**src/rtl/uart_arb_pkg.sv**
```systemverilog
// Shared definitions for the UART transmit arbiter: state encoding and
// the grant-index width helper.
package uart_arb_pkg;

  localparam logic [1:0] IDLE      = 2'd0;
  localparam logic [1:0] START     = 2'd1;
  localparam logic [1:0] WAIT_DONE = 2'd2;
  localparam logic [1:0] RELEASE   = 2'd3;

  typedef enum logic [1:0] {
    ST_IDLE      = IDLE,
    ST_START     = START,
    ST_WAIT_DONE = WAIT_DONE,
    ST_RELEASE   = RELEASE
  } arb_state_t;

  // Width of an index able to address n requesters (never below 1 bit).
  function automatic int idx_width(input int n);
    return (n < 2) ? 1 : $clog2(n);
  endfunction

endpackage

```
**src/rtl/rr_priority_picker.sv**
```systemverilog
// Combinational round-robin search: first requester with req high,
// scanning ptr, ptr+1, ... modulo N_REQ.
module rr_priority_picker
  import uart_arb_pkg::*;
#(
  parameter int N_REQ     = 4,
  parameter int IDX_WIDTH = idx_width(N_REQ)
) (
  input  logic [N_REQ-1:0]     i_req,
  input  logic [IDX_WIDTH-1:0] i_ptr,
  output logic                 o_any,
  output logic [IDX_WIDTH-1:0] o_winner_idx
);

  int                   k;
  logic [IDX_WIDTH-1:0] cand;

  // Scan from the farthest offset down so the nearest match overwrites last.
  always_comb begin
    o_any        = 1'b0;
    o_winner_idx = '0;
    k            = 0;
    cand         = '0;
    for (int i = N_REQ - 1; i >= 0; i--) begin
      k    = (int'(i_ptr) + i) % N_REQ;
      cand = IDX_WIDTH'(k);
      if (i_req[cand]) begin
        o_any        = 1'b1;
        o_winner_idx = cand;
      end
    end
  end

endmodule

```
**src/rtl/uart_tx_arbiter.sv**
```systemverilog
// Round-robin owner of the single UART transmitter: grants one requester,
// pulses start, waits for done or watchdog expiry, then acks or reports timeout.
module uart_tx_arbiter
  import uart_arb_pkg::*;
#(
  parameter int N_REQ       = 4,
  parameter int IDX_WIDTH   = idx_width(N_REQ),
  parameter int TRAMA_SIZE  = 8,
  parameter int TIMEOUT_LEN = 18
) (
  input  logic                          i_clock,
  input  logic                          i_reset,
  input  logic [N_REQ-1:0]              i_req,
  input  logic [N_REQ*TRAMA_SIZE-1:0]   i_data,
  input  logic                          i_tx_done,
  output logic                          o_tx_start,
  output logic [TRAMA_SIZE-1:0]         o_tx_data,
  output logic [N_REQ-1:0]              o_ack,
  output logic [IDX_WIDTH-1:0]          o_grant_idx,
  output logic                          o_busy,
  output logic                          o_timeout,
  output logic [1:0]                    o_state
);

  // Handshake: o_tx_start is a one-cycle pulse, i_tx_done is a one-cycle pulse
  // honoured only in WAIT_DONE; o_ack[k] is a one-cycle pulse in RELEASE and the
  // requester keeps i_req[k] (with stable data) high until it sees that pulse.

  arb_state_t             state, state_nxt;
  logic                   any;
  logic [IDX_WIDTH-1:0]   winner_idx;
  logic [IDX_WIDTH-1:0]   ptr;
  logic [TIMEOUT_LEN-1:0] wd_cnt;
  logic                   wd_expired;
  logic                   served_done;

  rr_priority_picker #(
    .N_REQ     (N_REQ),
    .IDX_WIDTH (IDX_WIDTH)
  ) u_picker (
    .i_req        (i_req),
    .i_ptr        (ptr),
    .o_any        (any),
    .o_winner_idx (winner_idx)
  );

  assign wd_expired = (wd_cnt == {TIMEOUT_LEN{1'b1}});

  always_ff @(posedge i_clock or negedge i_reset) begin
    if (!i_reset) state <= ST_IDLE;
    else          state <= state_nxt;
  end

  always_comb begin
    state_nxt = state;
    case (state)
      ST_IDLE:      if (any) state_nxt = ST_START;
      ST_START:     state_nxt = ST_WAIT_DONE;
      ST_WAIT_DONE: if (i_tx_done || wd_expired) state_nxt = ST_RELEASE;
      ST_RELEASE:   state_nxt = ST_IDLE;
      default:      state_nxt = ST_IDLE;
    endcase
  end

  // served_done tracks i_tx_done every WAIT_DONE cycle, so on exit it tells
  // done apart from a bare expiry (done wins when both land together).
  always_ff @(posedge i_clock or negedge i_reset) begin
    if (!i_reset) begin
      ptr         <= '0;
      o_grant_idx <= '0;
      o_tx_data   <= '0;
      wd_cnt      <= '0;
      served_done <= 1'b0;
    end else begin
      case (state)
        ST_IDLE: begin
          if (any) begin
            o_grant_idx <= winner_idx;
            o_tx_data   <= i_data[int'(winner_idx)*TRAMA_SIZE +: TRAMA_SIZE];
          end
        end
        ST_START: begin
          wd_cnt      <= '0;
          served_done <= 1'b0;
        end
        ST_WAIT_DONE: begin
          wd_cnt      <= wd_cnt + TIMEOUT_LEN'(1);
          served_done <= i_tx_done;
        end
        ST_RELEASE: begin
          ptr <= (o_grant_idx == IDX_WIDTH'(N_REQ - 1)) ? '0
                                                        : o_grant_idx + IDX_WIDTH'(1);
        end
        default: ;
      endcase
    end
  end

  assign o_tx_start = (state == ST_START);
  assign o_busy     = (state != ST_IDLE);
  assign o_ack      = (state == ST_RELEASE && served_done) ? (N_REQ'(1) << o_grant_idx) : '0;
  assign o_timeout  = (state == ST_RELEASE) && !served_done;
  assign o_state    = state;

endmodule

```
**config.mk**
```make
export PLATFORM = ihp-sg13g2
export DESIGN_NAME = uart_tx_arbiter
export DESIGN_NICKNAME = d
export VERILOG_FILES = /design/src/rtl/uart_arb_pkg.sv /design/src/rtl/rr_priority_picker.sv /design/src/rtl/uart_tx_arbiter.sv
export SDC_FILE = /design/constraint.sdc
export NUM_CORES = 1
export LEC_CHECK = 0
export BUFFER_PORTS_ARGS = -buffer_cell sg13g2_buf_4
export CAP_MARGIN = 20
export CORE_MARGIN = 20
export CORE_UTILIZATION = 56
export CTS_BUF_LIST = sg13g2_buf_2 sg13g2_buf_4 sg13g2_buf_8
export DETAILED_ROUTE_END_ITERATION = 8
export MAX_ROUTING_LAYER = Metal4
export PLACE_DENSITY_LB_ADDON = 0.08
export REMOVE_ABC_BUFFERS = 1
export SLEW_MARGIN = 20
export SYNTH_ARGS = -nofsm -noshare
export SYNTH_HDL_FRONTEND = slang
export SYNTH_SLANG_ARGS = --single-unit
```
**constraint.sdc**
```tcl
create_clock -name i_clock -period 1.66 [get_ports i_clock]
set_clock_uncertainty 0.05 [all_clocks]
set_input_delay 0.332 -clock i_clock [delete_from_list [all_inputs] [get_ports i_clock]]
set_output_delay 0.332 -clock i_clock [all_outputs]
set_load 0.05 [all_outputs]
```
==> metrics.yaml, run 1 <==
run_status:
  status: "finished, final reports clean"
sta:
  hold_viol_final: 0
  setup_tns_ns: 0
  rsz0062_at_grt: "no"
  period_needed_ns: 1.50
  fin_crit_sh: 0.906
  hold_slack_ns: 0.251
  max_slew_margin: 0.874
  worst-slew-pin-transition_ns: 0.316
  slew_viol_final: 0
  setup_slack_ns: 0.156
  finalSetupViolCount: 0
  drv_fanout: 0
  fmax_ghz: 0.665
global_routing:
  antenna_found_initial: 0
  metal3_usage: 0.121
  busiest_layer: "Metal2"
  track_usage: 0.103
  grt_pass1_wl_mm: 13.0
  groute.layer.metal4.usage: 0
  grt_start_max_net_pins: 9
  grtUsagemetal2: 0.181
  gr-total-overflow: 0
  grt_pass1_vias: 2202
worst_setup_path:
  slowest_delay_ns: 0.24
  cp_cell_sequence: "buf_2, nand3_1, nor3_1, buf_4"
  crit_family: "simple AND/OR/NAND/NOR gates"
  cp-startpoint: "o_state[1]"
  regToRegSetupSlack_ns: 0.17
  cp-end-kind: "output port"
  path_buf_inv: 2
  cp.depth: 4
  critPathMaxFanout: 7
  critical-path-slowest-cell: "dfrbpq_1"
  critical_path_arrival_ns: 1.12
  start_kind: "flop"
  reg2reg_to: "wd_cnt[13]"
  reg2reg_depth: 6
  required_ns: 1.28
  critical_path_class: "flop to output port"
  cp-endpoint: "o_ack[0]"
  r2r-start: "wd_cnt[1]"
die:
  pin_count: 58
  die_x_um: 124
  tapCellCount: 0
  std_cell_rows: 21
  die_area_mm2: 0.0153
  die_h_um: 124
  start_util: 0.593
  core-area_mm2: 0.00663
cts:
  insertion_delay_ns: 0.22
  cts_buffer_depth: 2
  clk_pin_slew_ns: 0.04
  numCtsBuffers: 9
  postCtsSetupRepairBufs: 0
  clock-root-buffer: "buf_4"
  ctsResizeCount: 0
  clock-sinks: 33
  htreeDepth: 3
  cts_tree: "built"
  ctsHoldBuffers: 0
synthesis:
  synth_top_area_cell: "dfrbpq_1"
  synth_comb_area_leader: "simple AND/OR/NAND/NOR gates"
  synth-xor-area-share: 0.0111
  synth_cells: 279
  synth_compound_area_frac: 0.201
  ys_seq_elements: 33
  ys.warnings.count: 1
  synthSimpleGateAreaFrac: 0.290
  synthDistinctLibCells: 30
  synth-main-ff-cell: "dfrbpq_1"
  syn-cell-area_mm2: 0.00393
  ys_seq_area_frac: 0.411
  synth_area_leaders: "dfrbpq_1, o21ai_1, or3_1, a21oi_1, inv_1"
  synth.mux.area_fraction: 0.0143
  synth_top_area_share: 0.411
  syn_area_per_cell_um2: 14.1
placed_design:
  gp_congestion: 0.679
  port-buffer-count: 57
  dp_hpwl_mm: 6.45
  dp_slack_ns: 0.206
detailed_routing:
  drtIter0Drc: 88
  drtAntennaViolNets: 0
  routed_via_density: 5.87
  drt_pre_antenna_iters: 4
  wl_mm: 8.09
  drc: 0
  via_count: 2156
  wire_per_inst_um: 22.0
final_layout:
  post-route-util: 0.757
  area_growth_pct: 27.7
  layout_common_cells: "buf_4, o21ai_1, inv_1, dfrbpq_1, buf_1"
  post_route_cells_drive_above_1_share: 0.191
  final_common_cell: "buf_4"
  n_fill_cell: 317
  final_nets: 401
  n_antenna_cell: 0
power_and_ir_drop:
  power_density_mw_per_mm2: 650
  leakagePower_nw: 132
  vdd_drop_max_mv: 9.61
job:
  drv_cap: 0
worst_hold_path:
  hold_depth: 1
  hold_class: "flop to flop"
  worstHoldStart: "wd_cnt[17]"
## synth_stat cells (3+ instances only)
cell type and n:
a21o_1 10, nand3_1 7, nor3_1 9, nor2_1 10
a21oi_1 25, nand2_1 19, o21ai_1 43, or3_1 25
and2_1 13, buf_1 16, nand3b_1 3, nand2b_1 9
nand4_1 3, a22oi_1 3, inv_1 26, nor4_1 5
nor2b_1 6, dfrbpq_1 33
## metrics by stage
step | instance area, um2 | power, mW | std cells
after floorplan | 3790 | 2.35 | 262
after global placement | 4850 | 2.84 | 351
after detailed placement | 4850 | 2.87 | 351
after CTS | 5020 | 3.28 | 367
after global routing | 5020 | 3.43 | 367
final | 5020 | 3.27 | 367
## worst reg2reg max path: cells and delay by family (launching register included)
family | cells | stage delay (ns)
and+or+nand+nor | 4 | 0.75
DFF | 1 | 0.26
buffers and inverters | 1 | 0.19
muxes | 1 | 0.13
## power by group
part           switching, mW  total (mW)  internal, mW
clock network          0.200       0.411         0.211
logic                  0.802        1.36         0.557
registers              0.125        1.50          1.37
## how the worst min path moves through the flow
stage                    to  slack [ns]
6_report         wd_cnt[17]        0.25
5_1_grt        o_tx_data[5]        0.27
4_1_cts          wd_cnt[14]        0.26
3_5_place_dp     wd_cnt[14]        0.24
3_3_place_gp     wd_cnt[14]        0.23
2_1_floorplan    wd_cnt[17]        0.22
## final cells by class
class                           instances  area, um2  area share
Timing Repair Buffer                   89       1060       0.211
Sequential cell                        33       1620       0.322
Clock inverter                          7       38.1     0.00759
Multi-Input combinational cell        203       2030       0.405
Inverter                               26        142      0.0282
Clock buffer                            9        131      0.0260
## logic make-up (layout without fill, tap and decap cells)
group / after synthesis / count (layout)
DFF: 33 / 33
muxes: 3 / 3
AOI/OAI and AO/OA: 82 / 82
xor gates and xnor gates: 3 / 3
and+or+nand+nor: 115 / 115
buffers and inverters: 43 / 131
## sequential cells by signal (all words and copies together) (netlist names)
register and flops:
o_grant_idx 2, ptr 2, o_tx_data 8, served_done 1
wd_cnt 18, o_state 2
## routing by layer
metal	up-vias	routed length [um]
Metal1	1163	-
Metal2	950	4180
Metal3	43	3730
Metal4	0	182
Metal5	-	0
No activity file was read; power rests on OpenSTA's default activity.
==> run 2: changes to the inputs <==
Settings changed: CORE_MARGIN 20 to unset.
Clock period 1.66 ns to 1.43 ns, I/O delays scaled along.
==> run 2 against run 1 <==
  * Non-clock buffer count rose by 15
  * Clock power rose by 13%
  * Total power rose by 18%
  * Sequential share of layout area fell by 1.0 points
  * Global-route usage rose by 1.2 points
  * Combinational power rose by 21%
  * Core utilization rose by 2.9 points
  * Die area fell by 7.9%
  * Final cell count rose by 4.1%
  * Critical path depth did not move
  * Largest cell class unchanged
==> metrics.yaml, run 2 (synthesis results as in run 1) <==
power_and_ir_drop:
  power_switching_mw: 1.31  # +16%
  clock_power_share: 0.121  # -0.005
  swShare: 0.342  # -0.00364
  power_density_mw_per_mm2: 740  # +14%
  vdd_drop_max_mv: 12.7  # +32%
  power_frac_comb: 0.430  # +0.014
  leakagePower_nw: 124  # -6.3%
  pwr-share-seq: 0.449  # -0.009
  p_int_mw: 2.53  # +18%
cts:
  clock-root-buffer: "buf_4"
  htreeDepth: 3  # unchanged
  numCtsBuffers: 9  # unchanged
  clk_pin_slew_ns: 0.04  # about the same
  insertion_delay_ns: 0.22  # about the same
  cts_buffer_depth: 2  # unchanged
  clock-sinks: 33  # unchanged
  cts_tree: "built"
placed_design:
  port-buffer-count: 57  # unchanged
  dp_slack_ns: 0.0756  # -0.131 ns
  dp_hpwl_mm: 6.72  # +4.3%
  gp_congestion: 0.649  # -4.4%
sta:
  period_needed_ns: 1.36
  hold_viol_final: 0  # unchanged
  fmax_ghz: 0.736
  worst-slew-pin-transition_ns: 0.270  # -0.0458 ns
  finalSetupViolCount: 0  # unchanged
  setup_tns_ns: 0  # unchanged
  setup_slack_ns: 0.0710  # -0.0847 ns
  rsz0062_at_grt: "no"
  drv_fanout: 0  # unchanged
  max_slew_margin: 0.892  # +0.0183
  fin_crit_sh: 0.950
  slew_viol_final: 0  # unchanged
global_routing:
  gr-total-overflow: 0  # unchanged
  antenna_found_initial: 0  # unchanged
  grt_start_max_net_pins: 9  # unchanged
  grt_pass1_wl_mm: 13.4  # +2.8%
  track_usage: 0.115  # +0.0124
  grt_pass1_vias: 2231  # +1.3%
final_layout:
  largest_register_ffs: 18  # unchanged
  post_route_cells_drive_above_1_share: 0.209  # +0.0187
  n_antenna_cell: 0  # unchanged
  largest-register: "wd_cnt"
  n_fill_cell: 294  # -7.3%
  post-route-util: 0.786  # +0.0289
  final_nets: 416  # +3.7%
  reg_top3: "wd_cnt x18, o_tx_data x8"
  final_common_cell: "buf_4"
  layout_common_cells: "buf_4, o21ai_1, buf_1"
  area_growth_pct: 31.9
die:
  pin_count: 58  # unchanged
  tapCellCount: 0  # unchanged
  core-area_mm2: 0.00659  # -0.57%
  std_cell_rows: 21  # unchanged
  die_x_um: 119  # -4.0%
  start_util: 0.596  # +0.00343
  die_area_mm2: 0.0141  # -7.9%
  die_h_um: 119  # -4.0%
worst_hold_path:
  hold_depth: 1  # unchanged
  hold_class: "flop to flop"
  holdPathEnd: "wd_cnt[14]"
  worstHoldStart: "wd_cnt[14]"
worst_setup_path:
  r2r-start: "wd_cnt[0]"
  required_ns: 1.09  # -0.19 ns
  reg2reg_depth: 6  # unchanged
  cp-startpoint: "o_state[1]"
  critPathMaxFanout: 8  # +1
  regToRegSetupSlack_ns: 0.13  # -0.04 ns
  start_kind: "flop"
  critical_path_arrival_ns: 1.02  # -0.10 ns
  cp-end-kind: "output port"
  critical_path_class: "flop to output port"
  reg2reg_to: "wd_cnt[13]"
detailed_routing:
  drc: 0  # unchanged
  wl_mm: 8.26  # +2.1%
  drt_pre_antenna_iters: 4  # unchanged
  drtIter0Drc: 148  # +68%
  drt-metal2-wl_mm: 4.81  # +15%
  route.metal4.wl_um: 191  # +4.9%
  dr_wl_metal3_mm: 3.26  # -12%
  wire_per_inst_um: 21.6  # -1.9%
  via_count: 2193  # +1.7%
  drtAntennaViolNets: 0  # unchanged
  routed_via_density: 5.74  # -2.3%
job:
  drv_cap: 0  # unchanged
run_status:
  status: "finished, final reports clean"
[run 2: cell types whose count changed in the layout (fill, tap and decap cells not counted), sizes merged]
cell  delta
buf     +15
[run 2: what timing repair did]
action / 4_1_cts / 5_1_grt
gates resized for setup: 0 / 3
endpoints found under the setup margin: 0 / 9
hold buffers: 0 / 0
setup buffers: 0 / 3
[run 2: critical path: stages (launching register included)]
cell      delay, ns
dfrbpq_1       0.28
nand3_1        0.12
buf_4          0.11
nor3_1         0.12
buf_4          0.17
[run 2: area by class of cell]
class	instances	area, um2	area share
Timing Repair Buffer	104	1210	0.234
Multi-Input combinational cell	203	2040	0.394
Clock buffer	9	131	0.0252
Sequential cell	33	1620	0.312
Inverter	26	143	0.0277
Clock inverter	7	38.1	0.00735
[run 2: power by group through the flow]
stage / Combinational (mW) / Sequential [mW] / Clock, mW
after CTS: 1.63 / 1.72 / 0.472
after floorplan: 0.692 / 2.04 / 0
after detailed placement: 1.63 / 1.73 / 0
after global placement: 1.59 / 1.72 / 0
after global routing: 1.79 / 1.75 / 0.523
final: 1.65 / 1.72 / 0.464
[run 2: per-stage QoR]
step	instance area [um2]	total power [mW]	instances	hold slack (ns)
final	5180	3.84	382	0.249
after detailed placement	4960	3.36	363	0.241
after CTS	5130	3.83	379	0.249
after floorplan	3790	2.73	262	0.218
after global routing	5180	4.06	382	0.266
after global placement	4960	3.32	363	0.235
[run 2: worst max path at each step]
stage / endpoint / slack [ns] / cells past startpoint
floorplan: o_ack[0] / -0.42 / 2
global placement: o_tx_data[1] / 0.09 / 7
detailed placement: o_tx_data[1] / 0.08 / 7
CTS: o_ack[3] / 0.03 / 3
finish: o_ack[3] / 0.07 / 4
global route: o_ack[3] / 0.002 / 4
[run 2: routing by layer]
metal,track usage,part of all wire,up-vias
Metal1,-,-,1197
Metal2,0.224,0.58,955
Metal3,0.119,0.39,41
Metal4,0.000674,0.023,0
Metal5,-,0,-
==> run 3: changes to the inputs <==
Settings changed: CORE_UTILIZATION 56 to 55, SYNTH_HIERARCHICAL set to 1.
==> run 3 against run 2 <==
  * Wire length is 13% lower
  * First-iteration DRC count down 37%
  * Hold slack worse by 0.038 ns
  * Sequential power up 2%
  * Combinational power about the same
  * Die area down 7.4%
  * Final cell count decreased by 27%
  * Clock power up 3%
  * Critical path type is now flop to flop
==> metrics.yaml, run 3 <==
detailed_routing:
  drtAntennaViolNets: 0  # unchanged
  wl_mm: 7.22  # -13%
  via_count: 1724  # -21%
  drt_pre_antenna_iters: 4  # unchanged
  drc: 0  # unchanged
  routed_via_density: 6.18  # +7.6%
  wire_per_inst_um: 25.9  # +20%
  drtIter0Drc: 93  # -37%
synthesis:
  synth-main-ff-cell: "dfrbpq_1"
  synth.mux.area_fraction: 0.188  # +0.174
  ys_seq_elements: 33  # unchanged
  synth_cells: 195  # -30%
  ys.warnings.count: 4  # +3
  synth_comb_area_leader: "simple AND/OR/NAND/NOR gates"
  syn-cell-area_mm2: 0.00346  # -12%
  syn_area_per_cell_um2: 17.7  # +26%
  yosysMostFrequentCell: "dfrbpq_1"
  synth-xor-area-share: 0.00839  # -0.00269
  synthSimpleGateAreaFrac: 0.209  # -0.0816
  synth_top_area_share: 0.467  # +0.0561
  synth_common_cells: "dfrbpq_1, mux2_1, nor2_1, inv_1, nand2_1"
  ys_seq_area_frac: 0.467  # +0.0561
  synth_top_area_cell: "dfrbpq_1"
  synth_compound_area_frac: 0.0834  # -0.118
  synthDistinctLibCells: 28  # -6.7%
  synth_area_leaders: "dfrbpq_1, mux2_1, mux4_1, o21ai_1, nor2_1"
cts:
  cts_tree: "built"
  numCtsBuffers: 9  # unchanged
  cts_buffer_depth: 2  # unchanged
  clock-sinks: 33  # unchanged
  htreeDepth: 3  # unchanged
  clock-root-buffer: "buf_4"
  clk_pin_slew_ns: 0.04  # about the same
  insertion_delay_ns: 0.22  # about the same
power_and_ir_drop:
  power_density_mw_per_mm2: 842  # +14%
  leakagePower_nw: 123  # -0.69%
  power.total_mw: 3.86  # +0.70%
  vdd_drop_max_mv: 8.05  # -37%
worst_setup_path:
  cp.depth: 6  # +2
  reg2reg_to: "o_tx_data[4]"
  r2r-start: "ptr[1]"
  critical_path_arrival_ns: 1.40  # +0.38 ns
  required_ns: 1.49  # +0.40 ns
  critPathMaxFanout: 8  # unchanged
  start_kind: "flop"
  crit_family: "multiplexers"
  cp-end-kind: "flop"
  cp-startpoint: "ptr[1]"
  path_buf_inv: 1  # -1
  cp_cell_sequence: "nand2b_1, a21oi_1, a221oi_1, buf_8, mux4_1, mux2_1"
  critical-path-slowest-cell: "dfrbpq_1"
  regToRegSetupSlack_ns: 0.08  # -0.05 ns
  reg2reg_depth: 6  # unchanged
  cp-endpoint: "o_tx_data[4]"
  critical_path_class: "flop to flop"
  slowest_delay_ns: 0.26  # -0.02 ns
global_routing:
  antenna_found_initial: 0  # unchanged
  gr-total-overflow: 0  # unchanged
  grt_pass1_wl_mm: 11.4  # -15%
  track_usage: 0.112  # -0.00355
  grt_pass1_vias: 1802  # -19%
  grtUsagemetal2: 0.214  # -0.0101
  busiest_layer: "Metal2"
  groute.layer.metal4.usage: 0  # -0.000674
  metal3_usage: 0.118  # -0.000680
  grt_start_max_net_pins: 9  # unchanged
placed_design:
  dp_hpwl_mm: 5.71  # -15%
  gp_congestion: 0.775  # +20%
  port-buffer-count: 57  # unchanged
  dp.cells: 259  # -29%
sta:
  hold_viol_final: 0  # unchanged
  fin_crit_sh: 0.941  # -0.00897
  hold_slack_ns: 0.211  # -0.0382 ns
  setup_tns_ns: 0  # unchanged
  max_slew_margin: 0.865  # -0.0277
  slew_viol_final: 0  # unchanged
  fmax_ghz: 0.743  # +0.95%
  worst-slew-pin-transition_ns: 0.340  # +0.0696 ns
  period_needed_ns: 1.35  # -0.0128 ns
  drv_fanout: 0  # unchanged
  finalSetupViolCount: 0  # unchanged
final_layout:
  largest-register: "wd_cnt"
  n_fill_cell: 237  # -19%
  instances_no_fill: 279  # -27%
  final_common_cell: "buf_4"
  n_antenna_cell: 0  # unchanged
  largest_register_ffs: 18  # unchanged
  post_route_cells_drive_above_1_share: 0.280  # +0.0701
  area_growth_pct: 32.7
  final_nets: 313  # -25%
  reg_top3: "wd_cnt x18, o_tx_data x8"
  layout_common_cells: "buf_4, dfrbpq_1, inv_1"
  post-route-util: 0.771  # -0.0148
die:
  die_h_um: 114  # -3.8%
  die_x_um: 114  # -3.8%
  die_area_mm2: 0.0131  # -7.4%
  tapCellCount: 0  # unchanged
  core-area_mm2: 0.00595  # -9.7%
  pin_count: 58  # unchanged
  std_cell_rows: 20  # -4.8%
  start_util: 0.581  # -0.0151
worst_hold_path:
  hold_class: "input port to asynchronous set/reset pin"
job:
  drv_cap: 0  # unchanged
run_status:
  status: "finished, final reports clean"
[run 3: cell count changes in the layout (fill, tap and decap cells not counted), moves of 6 or more]
| cell | delta |
|---|---|
| o21ai_1 | -27 |
| or3_1 | -25 |
| buf_1 | -23 |
| a21oi_1 | -19 |
| mux2_1 | +16 |
| and2_1 | -10 |
| a21o_1 | -9 |
| inv_1 | -8 |
| mux4_1 | +8 |
| nor2_1 | +8 |
| buf_2 | -6 |
[run 3: worst reg2reg max path: cells and delay by family, from the launching register on]
| kind | cells | stage delay [ns] |
|---|---|---|
| mux | 2 | 0.38 |
| flops | 1 | 0.26 |
| compound gates | 2 | 0.26 |
| buf+inv | 1 | 0.18 |
| simple gates | 1 | 0.11 |
[run 3: routing by layer]
| layer | vias to the layer above | share of wire | routed length [um] |
|---|---|---|---|
| Metal1 | 890 | - | - |
| Metal2 | 801 | 0.57 | 4090 |
| Metal3 | 33 | 0.42 | 3010 |
| Metal4 | 0 | 0.016 | 119 |
| Metal5 | - | 0 | 0 |
[run 3: area by class of cell]
cell class / count / area, um2 / share of cell area
Timing Repair Buffer: 76 / 1010 / 0.221
Inverter: 17 / 92.5 / 0.0202
Sequential cell: 33 / 1620 / 0.353
Clock inverter: 7 / 38.1 / 0.00830
Clock buffer: 9 / 131 / 0.0285
Multi-Input combinational cell: 137 / 1700 / 0.370
[run 3: cells by family (layout without fill, tap and decap cells)]
family                 count (synthesis)  after routing
buffers and inverters                 25            109
multiplexers                          27             27
XOR/XNOR                               2              2
AO/OA/AOI/OAI                         29             29
flip-flops                            33             33
AND/OR/NAND/NOR                       79             79
[run 3: repair_timing]
action / 4_1_cts / 5_1_grt
gates resized for setup: 1 / 3
endpoints found under the hold margin: 0 / 0
setup buffers: 0 / 4
setup endpoints to repair: 2 / 10
pin swaps: 0 / 2
hold buffers: 0 / 0
[run 3: power by group]
part           total, mW  internal, mW  switching [mW]
Clock              0.479         0.245           0.234
Sequential          1.76          1.59           0.167
Combinational       1.63         0.778           0.849
[run 3: how the worst min path moves through the flow]
| stage | from | to | slack, ns |
|---|---|---|---|
| 6_report | i_reset | wd_cnt[13] | 0.21 |
| 5_1_grt | i_reset | o_tx_data[2] | 0.19 |
| 4_1_cts | i_reset | wd_cnt[13] | 0.21 |
| 3_5_place_dp | o_tx_data[3] | o_tx_data[3] | 0.26 |
| 3_3_place_gp | o_state[0] | o_state[0] | 0.26 |
| 2_1_floorplan | ptr[0] | ptr[0] | 0.25 |
[run 3: through the flow]
stage	cell area [um2]	setup WS, ns
after floorplan	3400	-0.472
after global placement	4370	0.0590
after detailed placement	4370	-0.0355
after CTS	4540	0.0101
after global routing	4590	-0.00257
final	4590	0.0838
